==> src/rtl/vecshift_col_drain_if.sv <==
// rtl/vecshift_col_drain_if.sv - signal bundle between the column drain stage, the column and the output consumer
//
// Purpose: groups the drain control, bottom-register sample and output stream signals.
// Modports:
//   slave  - the drain stage (vecshift_col_drain)
//   master - the environment: sequencer/start source, column bottom register, output consumer
// Signals:
//   start          drain request pulse (master -> slave)
//   ready_o        drain stage idle with empty FIFO
//   done           one-cycle pulse when the drain has finished and the FIFO is empty
//   err_timeout    sticky timeout flag
//   confSig        shared confSig of all column registers
//   colData        parallelOut of the bottom register
//   colStatus      {isLast,isData} of the bottom register
//   out_data       FIFO head word
//   out_last       head word is the last word of the column
//   out_valid      FIFO non-empty
//   out_ready      consumer accepts the head word
//   word_cnt       words captured in the current/last drain
//   dbg_clk_enable debug stepping enable
interface vecshift_col_drain_if #(
    parameter int REG_WIDTH = 16,
    parameter int COL_LEN   = 8,
    parameter int CONF_W    = 2
);
    localparam int CNT_W = $clog2(COL_LEN + 1);

    logic                 start;
    logic                 ready_o;
    logic                 done;
    logic                 err_timeout;
    logic [CONF_W-1:0]    confSig;
    logic [REG_WIDTH-1:0] colData;
    logic [1:0]           colStatus;
    logic [REG_WIDTH-1:0] out_data;
    logic                 out_last;
    logic                 out_valid;
    logic                 out_ready;
    logic [CNT_W-1:0]     word_cnt;
    logic                 dbg_clk_enable;

    modport slave (
        input  start, colData, colStatus, out_ready, dbg_clk_enable,
        output ready_o, done, err_timeout, confSig, out_data, out_last, out_valid, word_cnt
    );

    modport master (
        output start, colData, colStatus, out_ready, dbg_clk_enable,
        input  ready_o, done, err_timeout, confSig, out_data, out_last, out_valid, word_cnt
    );
endinterface

==> src/rtl/vecshift_col_drain.sv <==
// rtl/vecshift_col_drain.sv - vector-shift column drain: confSig sequencer, capture FIFO and output stream
//
// Purpose: sequences one parallel shift of the vecshift_reg column, captures every valid word
// leaving the bottom register into a COL_LEN-deep FIFO and streams it out over valid/ready.
// Ports:
//   clk  - system clock
//   rst  - asynchronous active-high reset
//   bus  - vecshift_col_drain_if.slave (start/ready_o/done/err_timeout, confSig, colData/colStatus,
//          out_data/out_last/out_valid/out_ready, word_cnt, dbg_clk_enable)
// confSig codes: 0 IDLE, 2 PARALLEL_EN, 3 DISABLE.
module vecshift_col_drain #(
    parameter int DEBUG     = 1,
    parameter int REG_WIDTH = 16,
    parameter int COL_LEN   = 8
) (
    input  logic               clk,
    input  logic               rst,
    vecshift_col_drain_if.slave bus
);
    localparam int VECREG_CONFIG_WIDTH = 2;
    localparam logic [VECREG_CONFIG_WIDTH-1:0] VECREG_IDLE        = 2'd0;
    localparam logic [VECREG_CONFIG_WIDTH-1:0] VECREG_PARALLEL_EN = 2'd2;
    localparam logic [VECREG_CONFIG_WIDTH-1:0] VECREG_DISABLE     = 2'd3;

    localparam int CNT_W = $clog2(COL_LEN + 1);
    localparam int PTR_W = (COL_LEN > 1) ? $clog2(COL_LEN) : 1;
    localparam int TMO_W = $clog2(COL_LEN + 3);

    typedef enum logic [2:0] {
        S_RSTOP,
        S_IDLE,
        S_ARM,
        S_SHIFT,
        S_STOP,
        S_DRAIN
    } state_t;

    state_t                         state_q;
    logic [VECREG_CONFIG_WIDTH-1:0] conf_q;
    logic                           done_q;
    logic                           err_q;
    logic [CNT_W-1:0]               wcnt_q;
    logic [TMO_W-1:0]               cyc_q;

    logic [REG_WIDTH:0]             mem_q [COL_LEN];
    logic [PTR_W-1:0]               rd_ptr_q, rd_ptr_d;
    logic [PTR_W-1:0]               wr_ptr_q, wr_ptr_d;
    logic [CNT_W-1:0]               cnt_q, cnt_d;

    logic ce;
    logic col_is_data, col_is_last;
    logic fifo_empty, fifo_full;
    logic push, push_ok, pop;

    assign ce          = (DEBUG != 0) ? bus.dbg_clk_enable : 1'b1;
    assign col_is_data = bus.colStatus[0];
    assign col_is_last = bus.colStatus[1];

    assign fifo_empty = (cnt_q == '0);
    assign fifo_full  = (cnt_q == CNT_W'(COL_LEN));

    // The column cannot be paused, so a capture is never back-pressured; a push into a full
    // FIFO only survives when a pop frees the slot in the same cycle.
    assign push    = (state_q == S_SHIFT) && col_is_data;
    assign push_ok = push && (!fifo_full || pop);
    assign pop     = !fifo_empty && bus.out_ready;

    function automatic logic [PTR_W-1:0] ptr_inc(input logic [PTR_W-1:0] p);
        return (p == PTR_W'(COL_LEN - 1)) ? '0 : p + PTR_W'(1);
    endfunction

    // Drain sequencer. confSig is registered together with the state it belongs to, so it
    // is valid for the whole cycle spent in that state.
    always_ff @(posedge clk or posedge rst) begin
        if (rst) begin
            state_q <= S_RSTOP;
            conf_q  <= VECREG_IDLE;
            done_q  <= 1'b0;
            err_q   <= 1'b0;
            wcnt_q  <= '0;
            cyc_q   <= '0;
        end else if (ce) begin
            done_q <= 1'b0;
            case (state_q)
                // RSTOP spends one cycle emitting DISABLE to stop a column that a mid-shift
                // reset left running; conf_q doubles as the "already emitted" flag.
                S_RSTOP: begin
                    if (conf_q == VECREG_DISABLE) begin
                        state_q <= S_IDLE;
                        conf_q  <= VECREG_IDLE;
                    end else begin
                        conf_q  <= VECREG_DISABLE;
                    end
                end
                S_IDLE: begin
                    if (bus.start && fifo_empty) begin
                        state_q <= S_ARM;
                        conf_q  <= VECREG_PARALLEL_EN;
                        wcnt_q  <= '0;
                        err_q   <= 1'b0;
                        cyc_q   <= '0;
                    end
                end
                S_ARM: begin
                    state_q <= S_SHIFT;
                    conf_q  <= VECREG_IDLE;
                end
                S_SHIFT: begin
                    cyc_q <= cyc_q + TMO_W'(1);
                    if (col_is_data && (wcnt_q != CNT_W'(COL_LEN))) begin
                        wcnt_q <= wcnt_q + CNT_W'(1);
                    end
                    if (col_is_data && col_is_last) begin
                        state_q <= S_STOP;
                        conf_q  <= VECREG_DISABLE;
                    end else if (cyc_q == TMO_W'(COL_LEN + 1)) begin
                        // this is the (COL_LEN+2)-th shift cycle without an isLast word
                        err_q   <= 1'b1;
                        state_q <= S_STOP;
                        conf_q  <= VECREG_DISABLE;
                    end
                end
                S_STOP: begin
                    state_q <= S_DRAIN;
                    conf_q  <= VECREG_IDLE;
                end
                S_DRAIN: begin
                    if (fifo_empty) begin
                        done_q  <= 1'b1;
                        state_q <= S_IDLE;
                    end
                end
                default: begin
                    state_q <= S_IDLE;
                    conf_q  <= VECREG_IDLE;
                end
            endcase
        end
    end

    always_comb begin
        wr_ptr_d = wr_ptr_q;
        rd_ptr_d = rd_ptr_q;
        cnt_d    = cnt_q;
        if (push_ok) begin
            wr_ptr_d = ptr_inc(wr_ptr_q);
        end
        if (pop) begin
            rd_ptr_d = ptr_inc(rd_ptr_q);
        end
        if (push_ok && !pop) begin
            cnt_d = cnt_q + CNT_W'(1);
        end else if (pop && !push_ok) begin
            cnt_d = cnt_q - CNT_W'(1);
        end
    end

    always_ff @(posedge clk or posedge rst) begin
        if (rst) begin
            wr_ptr_q <= '0;
            rd_ptr_q <= '0;
            cnt_q    <= '0;
        end else if (ce) begin
            wr_ptr_q <= wr_ptr_d;
            rd_ptr_q <= rd_ptr_d;
            cnt_q    <= cnt_d;
        end
    end

    // Storage needs no reset: only entries between the pointers are ever presented.
    always_ff @(posedge clk) begin
        if (ce && push_ok) begin
            mem_q[wr_ptr_q] <= {col_is_last, bus.colData};
        end
    end

    assign bus.ready_o     = (state_q == S_IDLE) && fifo_empty;
    assign bus.done        = done_q;
    assign bus.err_timeout = err_q;
    assign bus.confSig     = conf_q;
    assign bus.word_cnt    = wcnt_q;
    assign bus.out_valid   = !fifo_empty;
    assign bus.out_data    = mem_q[rd_ptr_q][REG_WIDTH-1:0];
    assign bus.out_last    = mem_q[rd_ptr_q][REG_WIDTH];
endmodule

==> src/flat_wrapper.sv <==
// flat-port wrapper written by rule: the top's interface ports become plain ports
module vecshift_col_drain_flat 
#(
    parameter int DEBUG     = 1,
    parameter int REG_WIDTH = 16,
    parameter int COL_LEN   = 8
)
  (clk, rst, bus_start, bus_colData, bus_colStatus, bus_out_ready, bus_dbg_clk_enable, bus_ready_o, bus_done, bus_err_timeout, bus_confSig, bus_out_data, bus_out_last, bus_out_valid, bus_word_cnt);
  vecshift_col_drain_if #(.REG_WIDTH(REG_WIDTH), .COL_LEN(COL_LEN), .CONF_W((2))) bus_i ();
  input  logic clk;
  input  logic rst;
  input wire logic [$bits(bus_i.start)-1:0] bus_start;
  input wire logic [$bits(bus_i.colData)-1:0] bus_colData;
  input wire logic [$bits(bus_i.colStatus)-1:0] bus_colStatus;
  input wire logic [$bits(bus_i.out_ready)-1:0] bus_out_ready;
  input wire logic [$bits(bus_i.dbg_clk_enable)-1:0] bus_dbg_clk_enable;
  output wire logic [$bits(bus_i.ready_o)-1:0] bus_ready_o;
  output wire logic [$bits(bus_i.done)-1:0] bus_done;
  output wire logic [$bits(bus_i.err_timeout)-1:0] bus_err_timeout;
  output wire logic [$bits(bus_i.confSig)-1:0] bus_confSig;
  output wire logic [$bits(bus_i.out_data)-1:0] bus_out_data;
  output wire logic [$bits(bus_i.out_last)-1:0] bus_out_last;
  output wire logic [$bits(bus_i.out_valid)-1:0] bus_out_valid;
  output wire logic [$bits(bus_i.word_cnt)-1:0] bus_word_cnt;
  assign bus_i.start = bus_start;
  assign bus_i.colData = bus_colData;
  assign bus_i.colStatus = bus_colStatus;
  assign bus_i.out_ready = bus_out_ready;
  assign bus_i.dbg_clk_enable = bus_dbg_clk_enable;
  assign bus_ready_o = bus_i.ready_o;
  assign bus_done = bus_i.done;
  assign bus_err_timeout = bus_i.err_timeout;
  assign bus_confSig = bus_i.confSig;
  assign bus_out_data = bus_i.out_data;
  assign bus_out_last = bus_i.out_last;
  assign bus_out_valid = bus_i.out_valid;
  assign bus_word_cnt = bus_i.word_cnt;
  vecshift_col_drain #(.DEBUG(DEBUG), .REG_WIDTH(REG_WIDTH), .COL_LEN(COL_LEN)) u_core (.clk(clk), .rst(rst), .bus(bus_i));
endmodule
==> config.mk <==
export PLATFORM = asap7
export DESIGN_NAME = vecshift_col_drain_flat
export DESIGN_NICKNAME = d
export VERILOG_FILES = /design/src/rtl/vecshift_col_drain_if.sv /design/src/rtl/vecshift_col_drain.sv /design/src/flat_wrapper.sv
export SDC_FILE = /design/constraint.sdc
export NUM_CORES = 1
export LEC_CHECK = 0
export ABC_AREA = 1
export ABC_CLOCK_PERIOD_IN_PS = 530
export BUFFER_PORTS_ARGS = -buffer_cell BUFx2_ASAP7_75t_R
export CORE_UTILIZATION = 31
export CORNER = TC
export DETAILED_ROUTE_END_ITERATION = 8
export HOLD_SLACK_MARGIN = 5.0
export SLEW_MARGIN = 20
export SYNTH_ARGS = -nofsm -noshare
export SYNTH_HDL_FRONTEND = slang
export SYNTH_SLANG_ARGS = --single-unit
==> constraint.sdc <==
# times in ps, capacitances in fF
create_clock -name clk -period 530 [get_ports clk]
set_input_delay 26.5 -clock clk [delete_from_list [all_inputs] [get_ports clk]]
set_output_delay 26.5 -clock clk [all_outputs]
set_load 5 [all_outputs]
---- After elaboration in Yosys (flattened, before gate mapping) ----
Memory sizes are Yosys's and may differ from the RTL's.
Index checks and enable logic that the tools add are counted.
cells by class
  equality and inequality tests ........... 18
  bitwise operators ....................... 1
  add/sub/neg operators ................... 6
  mux-type cells .......................... 27
  reductions and logical operators ........ 27
operators with widths
  operator             number
  $mux 3               7
  $pmux 3 s6           1
  $mux 4               4
  $pmux 4 s2           2
  $add 4x1->4 const B  3
  $eq 3x3->1 const B   4
  $logic_and 1x1->1    10
  $reduce_and 5->1     2
  $eq 4x4->1 const B   2
  $mux 2               4
  $pmux 2 s4           1
  $reduce_and 4->1     2
  $mux 1               7
  $add 3x1->3 const B  2
  $eq 3x2->1 const B   2
  $ne 2x1->1 const B   3
  $ne 2x2->1 const B   3
  $reduce_and 2->1     3
  $logic_not 1->1      4
  $logic_not 4->1      1
  $ne 4x4->1 const B   1
  $reduce_bool 2->1    2
  $sub 4x1->4 const B  1
  $eq 3x1->1 const B   1
  7 further kinds      7
word-level totals
  RAM bits ................................ 136
  register bits after elaboration ......... 25
  logic and storage cells ................. 89
  memories kept ........................... 1
memory list
  name          depth  width  rd ports  clocked after Yosys merged registers in  wr ports  RTL line                  RTL
  u_core.mem_q  8      17     1         0                                        1         vecshift_col_drain.sv:45  logic [REG_WIDTH:0] mem_q [COL_LEN];

---- Logic depth before layout (Yosys ltp) ----
Gate-level depths: netlist of run 1.
  word-level depth ........................ 9
  mapped depth ............................ 11

---- Least setup slack after synthesis of run 1 ----
Ideal clock, no wire load.
  path type ............................... reg-to-reg
  from .................................... register u_core.cnt_q[0]
  to ...................................... register u_core.cnt_q[2]
  path slack .............................. 171.6 ps
  buffers on the path ..................... 0
  data arrival time ....................... 339.4 ps
  required time ........................... 511.0 ps
  cell stages (with the launch flop) ...... 12
  setup time .............................. 19.0 ps
  period minus slack after synthesis ...... 358.4 ps
  cells stage by stage .................... DFFASRHQNx1 NAND2x1 NOR2x1 NOR2x1 INVx1 NAND2x1 INVx2 FAx1 INVx1 AOI21x1 OAI21x1 XOR2x2
on the way
  cells in the longest elaborated chain, start to end .. 9
  elaborated cells on any way between the ends .. 17
RTL lines
  item                                RTL line                   RTL
  start, declared                     vecshift_col_drain.sv:48   logic [CNT_W-1:0] cnt_q, cnt_d;
  start signal, assigned              vecshift_col_drain.sv:166  cnt_q <= cnt_d;
  $logic_not 4->1                     vecshift_col_drain.sv:59   assign fifo_empty = (cnt_q == '0);
  $logic_not 1->1                     vecshift_col_drain.sv:66   assign pop = !fifo_empty && bus.out_ready;
  $logic_and 1x1->1                   vecshift_col_drain.sv:66
  $logic_or 1x1->1                    vecshift_col_drain.sv:65   assign push_ok = push && (!fifo_full || pop);
  $logic_and 1x1->1                   vecshift_col_drain.sv:65
  $logic_not 1->1                     vecshift_col_drain.sv:153  end else if (pop && !push_ok) begin
  $logic_and 1x1->1                   vecshift_col_drain.sv:153
  $reduce_bool 2->1 (no source line)  n/a
  $reduce_and 2->1 (no source line)   n/a
Several ways; a longest one is shown, not always the timed one. The select of a mux whose other input is x is not followed.
A chain may end at the register's enable or synchronous reset.

---- Final worst setup path of run 1 ----
  from .................................... register u_core.rd_ptr_q[0]
  to ...................................... output port bus_out_data[6]
on the way
  cells in the longest elaborated chain, start to end .. 1
RTL lines
  item                    RTL line                   RTL
  start, declared         vecshift_col_drain.sv:46   logic [PTR_W-1:0] rd_ptr_q, rd_ptr_d;
  start signal, assigned  vecshift_col_drain.sv:165  rd_ptr_q <= rd_ptr_d;
  $mem_v2 8x17            n/a
  end, declared           flat_wrapper.sv:21         output wire logic [$bits(bus_i.out_data)-1:0] bus_out_data;
No other way between the ends.

==> key figures, run 1 <==
Outcome
  – Status: finished, final reports clean

Timing
  – # setup viols final: 0
  – Slew Viols, Final: 0
  – Max Freq: 2360 MHz
  – Unrepaired setup endpoints after global routing: no
  – WHS: 7.69 ps
  – Slew HR: 33.7%
  – Worst Clk Skew: 6.01 ps
  – Final Hold Fails: 0
  – Period Utilization, post-route: 80.0%
  – Final setup TNS: 0 ps
  – Final Critical Period: 424 ps
  – Actual slew at the worst max-slew pin: 212 ps

Logic synthesis
  – Cells after Synth: 1,057
  – Area share of the largest cell type after synthesis: 30.7%
  – Top cell type by total area after synthesis: DFFHQNx1
  – Leading post-synthesis cells by cell area: DFFHQNx1 (31%), AO21x1 (19%), NAND2x1 (10%)
  – Yosys cell types: 31
  – Ys Warns: 1
  – Avg Cell Area, Syn: 0.122 um2
  – Cell area after synthesis: 129 um2
  – Post-synthesis sequential area ratio: 38.0%
  – Count of state elements after synthesis: 161

Pwr
  – Worst vdd rail ir drop: 4240 uV
  – PwrDens: 13,800 nW/um2
  – Leak: 0.118 uW

CTS
  – Total clock sinks: 161
  – CTS tree: done
  – Clk Latency, worst-skew pair: 87 ps
  – CTS root buffer: BUFx4
  – Clk pin slew, worst setup/hold paths: 16 ps
  – Clock Tree Buf Depth: 2
  – Htree depth: 4
  – TritonCTS Buffers: 17

Placement
  – GPL Wtd Cong: 0.543
  – HPWL Detailed: 1.83 mm
  – Port bufs: 49

Routing
  – Drt total wl: 2.93 mm
  – Iteration-0 DRC count of the detailed router: 196
  – Avg Vias per Cell: 6.98
  – Drt first pass iters: 4
  – DR vias: 9,212
  – Remaining antenna violation count: 0
  – Post-route DRC violation count: 0
  – Avg WL per Cell: 2.22 um

Job
  – Max-Cap Viols: 0

Finish
  – Layout cell share with drive strength beyond 1: 16.9%
  – Fill cell count: 1,969
  – Most frequent cells in the layout: AO21x1 (283), NAND2x1 (148), DFFHQNx1 (136)
  – Area growth, synth to finish: 11.7%
  – Area of the multi-input gates: 69.3 um2
  – Storage cell area: 49.1 um2
  – # diodes: 0
  – Nets: 1,181
  – Most common cell after layout, fill and taps aside: AO21x1

Critical path
  – Worst EP required: 503 ps
  – FF-to-FF path depth: 7
  – Max stage delay on crit path: 63 ps
  – RR Endpoint: u_core.mem_q[3][9]
  – Crit-path slowest cell: DFFASRHQNx1
  – Worst Setup EP: bus_out_data[6]
  – Critical Path AT: 397 ps
  – Crit Path Class: reg -> out
  – Crit-path cells: INVx2 > BUFx6f > AO21x1 > AO21x1 > AO21x1 > NAND2x1 > BUFx2
  – CP Launch Type: flip-flop
  – Worst reg2reg startpoint: u_core.cnt_q[1]
  – Flop2flop setup slack: 120 ps
  – CP Launch Point: u_core.rd_ptr_q[0]
  – Most used cell, CP: AO21x1
  – Max FO, Critical Path: 37
  – Critical Path End Type: output port

GRT
  – GRT overflow: 0
  – GRT Overall Usage: 7.08%
  – Largest net degree at the start of global routing: 71
  – First-pass GRT wire length: 4.53 mm
  – Number of global-route vias before repair: 8,506

Floorplanning
  – Die Y: 22.4 um
  – Initial Util: 31.4%
  – Core Rows: 75
  – Num ports: 50
  – Core area: 412 um2
  – Die area: 503 um2
  – Die X: 22.4 um

Min path
  – Worst Hold Class: in -> async
## metal layers
metal / track usage, % / up-vias / wire (um)
M7: 0 / - / 0
M6: 0 / 0 / 0
M5: 1.02 / 0 / 23
M4: 1.81 / 33 / 198
M3: 14.8 / 405 / 1520
M2: 16.7 / 5092 / 1190
M1: - / 3682 / -
## final cells by class
| class | count | share of cell area, % |
|---|---|---|
| Clock buffer | 27 | 3.80 |
| Clock inverter | 4 | 0.232 |
| Inverter | 98 | 3.04 |
| Multi-Input combinational cell | 720 | 48.0 |
| Sequential cell | 161 | 34.0 |
| Tap cell | 150 | 3.03 |
| Tie cell | 25 | 0.757 |
| Timing Repair Buffer | 134 | 7.09 |
## worst max-delay path, delay by kind of cell (launching register included)
| kind | cells | cell delay (ps) |
|---|---|---|
| buffers and inverters | 3 | 129 |
| AOI/OAI and AO/OA | 3 | 84 |
| DFF | 1 | 63 |
| and+or+nand+nor | 1 | 15 |
## cells by family (layout without fill, tap and decap cells)
| family | Yosys count | after routing | synth area share (%) |
|---|---|---|---|
| AND/OR/NAND/NOR | 365 | 365 | 27.6 |
| buffers and inverters | 175 | 263 | 8.31 |
| XOR/XNOR | 9 | 9 | 1.12 |
| flip-flops | 161 | 161 | 38.0 |
| other | 1 | 25 | 0.0338 |
| AO/OA/AOI/OAI | 345 | 345 | 24.7 |
| adder cells (fa/ha/maj) | 1 | 1 | 0.158 |
## worst min path at each step
stage,end,cells past startpoint
after floorplan,u_core.mem_q[2][0],2
after global placement,u_core.bus.err_timeout,1
after detailed placement,u_core.bus.err_timeout,1
after CTS,u_core.mem_q[2][5],5
after global routing,u_core.mem_q[2][5],5
final,u_core.bus.word_cnt[3],3
## sequential cells by signal, summed over array words and instances, names as in the netlist
register,count
u_core.bus.confSig,2
u_core.bus.done,1
u_core.bus.err_timeout,1
u_core.bus.word_cnt,4
u_core.cnt_q,4
u_core.cyc_q,4
u_core.mem_q,136
u_core.rd_ptr_q,3
u_core.state_q,3
u_core.wr_ptr_q,3
## Yosys cell counts (all sizes together)
library cell	instances
NAND3	7
OR4	2
DFFHQN	136
DFFASRHQN	25
OA21	3
TIEHI	1
NOR3	35
NAND2	150
AO21	283
AND2	4
INV	98
AO32	1
AND3	6
XOR2	9
AOI21	41
OR3	105
BUF	77
AND4	1
NOR2	54
OAI21	16
FA	1
AOI22	1
OR2	1
## through the flow
step | util, % | cells | total power, uW | area [um2] | worst slack (ps)
2_1_floorplan | - | 1081 | 1500 | 130 | 172
3_3_place_gp | 32.4 | 1219 | 1630 | 134 | 128
3_5_place_dp | 32.4 | 1219 | 1640 | 134 | 126
4_1_cts | 35.0 | 1319 | 2000 | 144 | 109
5_1_grt | 35.0 | 1319 | 2060 | 144 | 87.4
6_report | 35.0 | 1319 | 1990 | 144 | 106
## power by group
| part | total [uW] | internal (uW) | switching, uW |
|---|---|---|---|
| clock network | 359 | 216 | 142 |
| logic | 950 | 386 | 565 |
| registers | 679 | 592 | 87.1 |
## what timing repair did
action	CTS	global route
hold buffers	69	0
resized for setup	0	0
setup buffers	0	0
hold endpoints to repair	174	0
(Power assumes the default switching activity.)
==> run 2, diff against run 1 <==
--- a/config.mk
+++ b/config.mk
@@ -6,7 +6,7 @@
 export NUM_CORES = 1
 export LEC_CHECK = 0
 export ABC_AREA = 1
-export ABC_CLOCK_PERIOD_IN_PS = 530
+export ABC_CLOCK_PERIOD_IN_PS = 350
 export BUFFER_PORTS_ARGS = -buffer_cell BUFx2_ASAP7_75t_R
 export CORE_UTILIZATION = 31
 export CORNER = TC
==> constraint.sdc (replaced) <==
# times in ps, capacitances in fF
create_clock -name clk -period 350 [get_ports clk]
set_input_delay 17.5 -clock clk [delete_from_list [all_inputs] [get_ports clk]]
set_output_delay 17.5 -clock clk [all_outputs]
set_load 5 [all_outputs]
==> key figures, run 2 (same netlist as run 1, synthesis figures left out) <==
Routing
  – Drt first pass iters: 4
  – Remaining antenna violation count: 0
  – Drt total wl: 2.97 mm
  – Avg WL per Cell: 2.18 um
  – Iteration-0 DRC count of the detailed router: 176
  – DR vias: 9,408
  – Post-route DRC violation count: 0
  – Avg Vias per Cell: 6.93

GRT
  – Number of global-route vias before repair: 8,637
  – First-pass GRT wire length: 4.56 mm
  – Largest net degree at the start of global routing: 37
  – GRT Overall Usage: 7.10%
  – GRT overflow: 0

CTS
  – Clk pin slew, worst setup/hold paths: 17 ps
  – Htree depth: 4
  – CTS root buffer: BUFx4
  – CTS tree: done
  – Clk Latency, worst-skew pair: 87 ps
  – Total clock sinks: 161
  – TritonCTS Buffers: 17
  – Clock Tree Buf Depth: 2

Finish
  – Most flops, register: u_core.mem_q
  – Most frequent cells in the layout: AO21x1 (283), NAND2x1 (148), DFFHQNx1 (136)
  – Number of flip-flops under the largest register name: 136
  – Nets: 1,218
  – Most common cell after layout, fill and taps aside: AO21x1
  – # diodes: 0
  – Area growth, synth to finish: 16.2%
  – Layout cell share with drive strength beyond 1: 19.7%

Critical path
  – Max FO, Critical Path: 35
  – Crit Path Class: reg -> out
  – Critical Path AT: 332 ps
  – Worst reg2reg startpoint: u_core.cnt_q[2]
  – RR Endpoint: u_core.mem_q[7][12]
  – Worst EP required: 333 ps
  – CP Launch Type: flip-flop
  – Flop2flop setup slack: 15 ps
  – FF-to-FF path depth: 6
  – Critical Path End Type: output port

Placement
  – Port bufs: 49
  – Pre-CTS setup slack: 8.44 ps
  – GPL Wtd Cong: 0.537
  – HPWL Detailed: 1.87 mm

Floorplanning
  – Num ports: 50
  – Core area: 412 um2
  – Initial Util: 31.4%
  – Die X: 22.4 um
  – Die Y: 22.4 um
  – Die area: 503 um2
  – Core Rows: 75

Timing
  – Slew HR: 32.1%
  – Max Freq: 2860 MHz
  – Slew Viols, Final: 0
  – Actual slew at the worst max-slew pin: 217 ps
  – Worst setup margin: 0.880 ps
  – Period Utilization, post-route: 99.7%
  – # setup viols final: 0
  – Final Critical Period: 349 ps
  – WHS: 9.61 ps
  – Unrepaired setup endpoints after global routing: yes
  – Final Hold Fails: 0
  – Worst Clk Skew: 5.53 ps

Pwr
  – PwrDens: 21,200 nW/um2
  – Total Power: 3180 uW
  – Leak: 0.127 uW
  – Worst vdd rail ir drop: 8870 uV

Min path
  – Worst Hold End: u_core.rd_ptr_q[0]
  – Worst Hold Launch: bus_out_ready
  – Worst Hold Class: in -> reg
  – Hold depth: 6

Outcome
  – Status: finished, final reports clean

Job
  – Max-Cap Viols: 0
## run 2: per-stage QoR
| stage | instance area [um2] | instances | setup TNS (ps) | utilization, % |
|---|---|---|---|---|
| CTS | 149 | 1350 | -23.0 | 36.1 |
| global placement | 135 | 1235 | 0 | 32.8 |
| finish | 150 | 1357 | 0 | 36.4 |
| global route | 150 | 1357 | -183 | 36.4 |
| detailed placement | 135 | 1235 | 0 | 32.8 |
| floorplan | 130 | 1081 | 0 | - |
## run 2: what timing repair did
item                       CTS  global route
setup endpoints to repair   17            37
resized for setup           31            19
setup buffers                2             3
hold endpoints to repair   180             1
cloned                       1             3
pin swaps                    0            19
hold buffers                80             1
## run 2: layer usage
metal  GRT usage [%]  up-vias  wire length, um
M7                 0        -                0
M6                 0        0                0
M5              1.22        0               30
M4              1.71       37              201
M3              15.2      402             1560
M2              16.2     5212             1170
M1                 -     3757                -
## run 2: worst max path at each step
stage / from / endpoint / slack [ps] / cells after the start
after floorplan: u_core.cnt_q[1] / u_core.cnt_q[2] / 8 / 11
after global placement: u_core.cnt_q[0] / u_core.cnt_q[2] / 10 / 11
after detailed placement: u_core.cnt_q[0] / u_core.cnt_q[2] / 8 / 11
after CTS: u_core.rd_ptr_q[0] / bus_out_data[1] / -4 / 8
after global routing: u_core.rd_ptr_q[1] / bus_out_data[15] / -14 / 6
final: u_core.rd_ptr_q[0] / bus_out_data[11] / 0.9 / 7
## run 2: worst max-delay path, stage by stage, from the launching register on
cell and delay [ps]:
DFFASRHQNx1 61, BUFx6f 28, BUFx16f 27, AO21x1 29
AO21x1 26, AO21x1 23, NAND2x1 13, BUFx3 24
## run 2: power breakdown
group,switching [uW],leakage (uW),internal (uW)
Clock,234,0.00956,352
Combinational,890,0.0835,686
Sequential,126,0.0337,896
## run 2: cell type report
type / count / area [um2]
inverter: 98 / 4.52
sequential: 161 / 49.1
timing repair buffer: 171 / 14.8
fill: 1956 / 262
clock buffer: 23 / 5.53
clock inverter: 9 / 1.28
tap: 150 / 4.37
tie: 25 / 1.09
multi-input combinational: 720 / 69.4
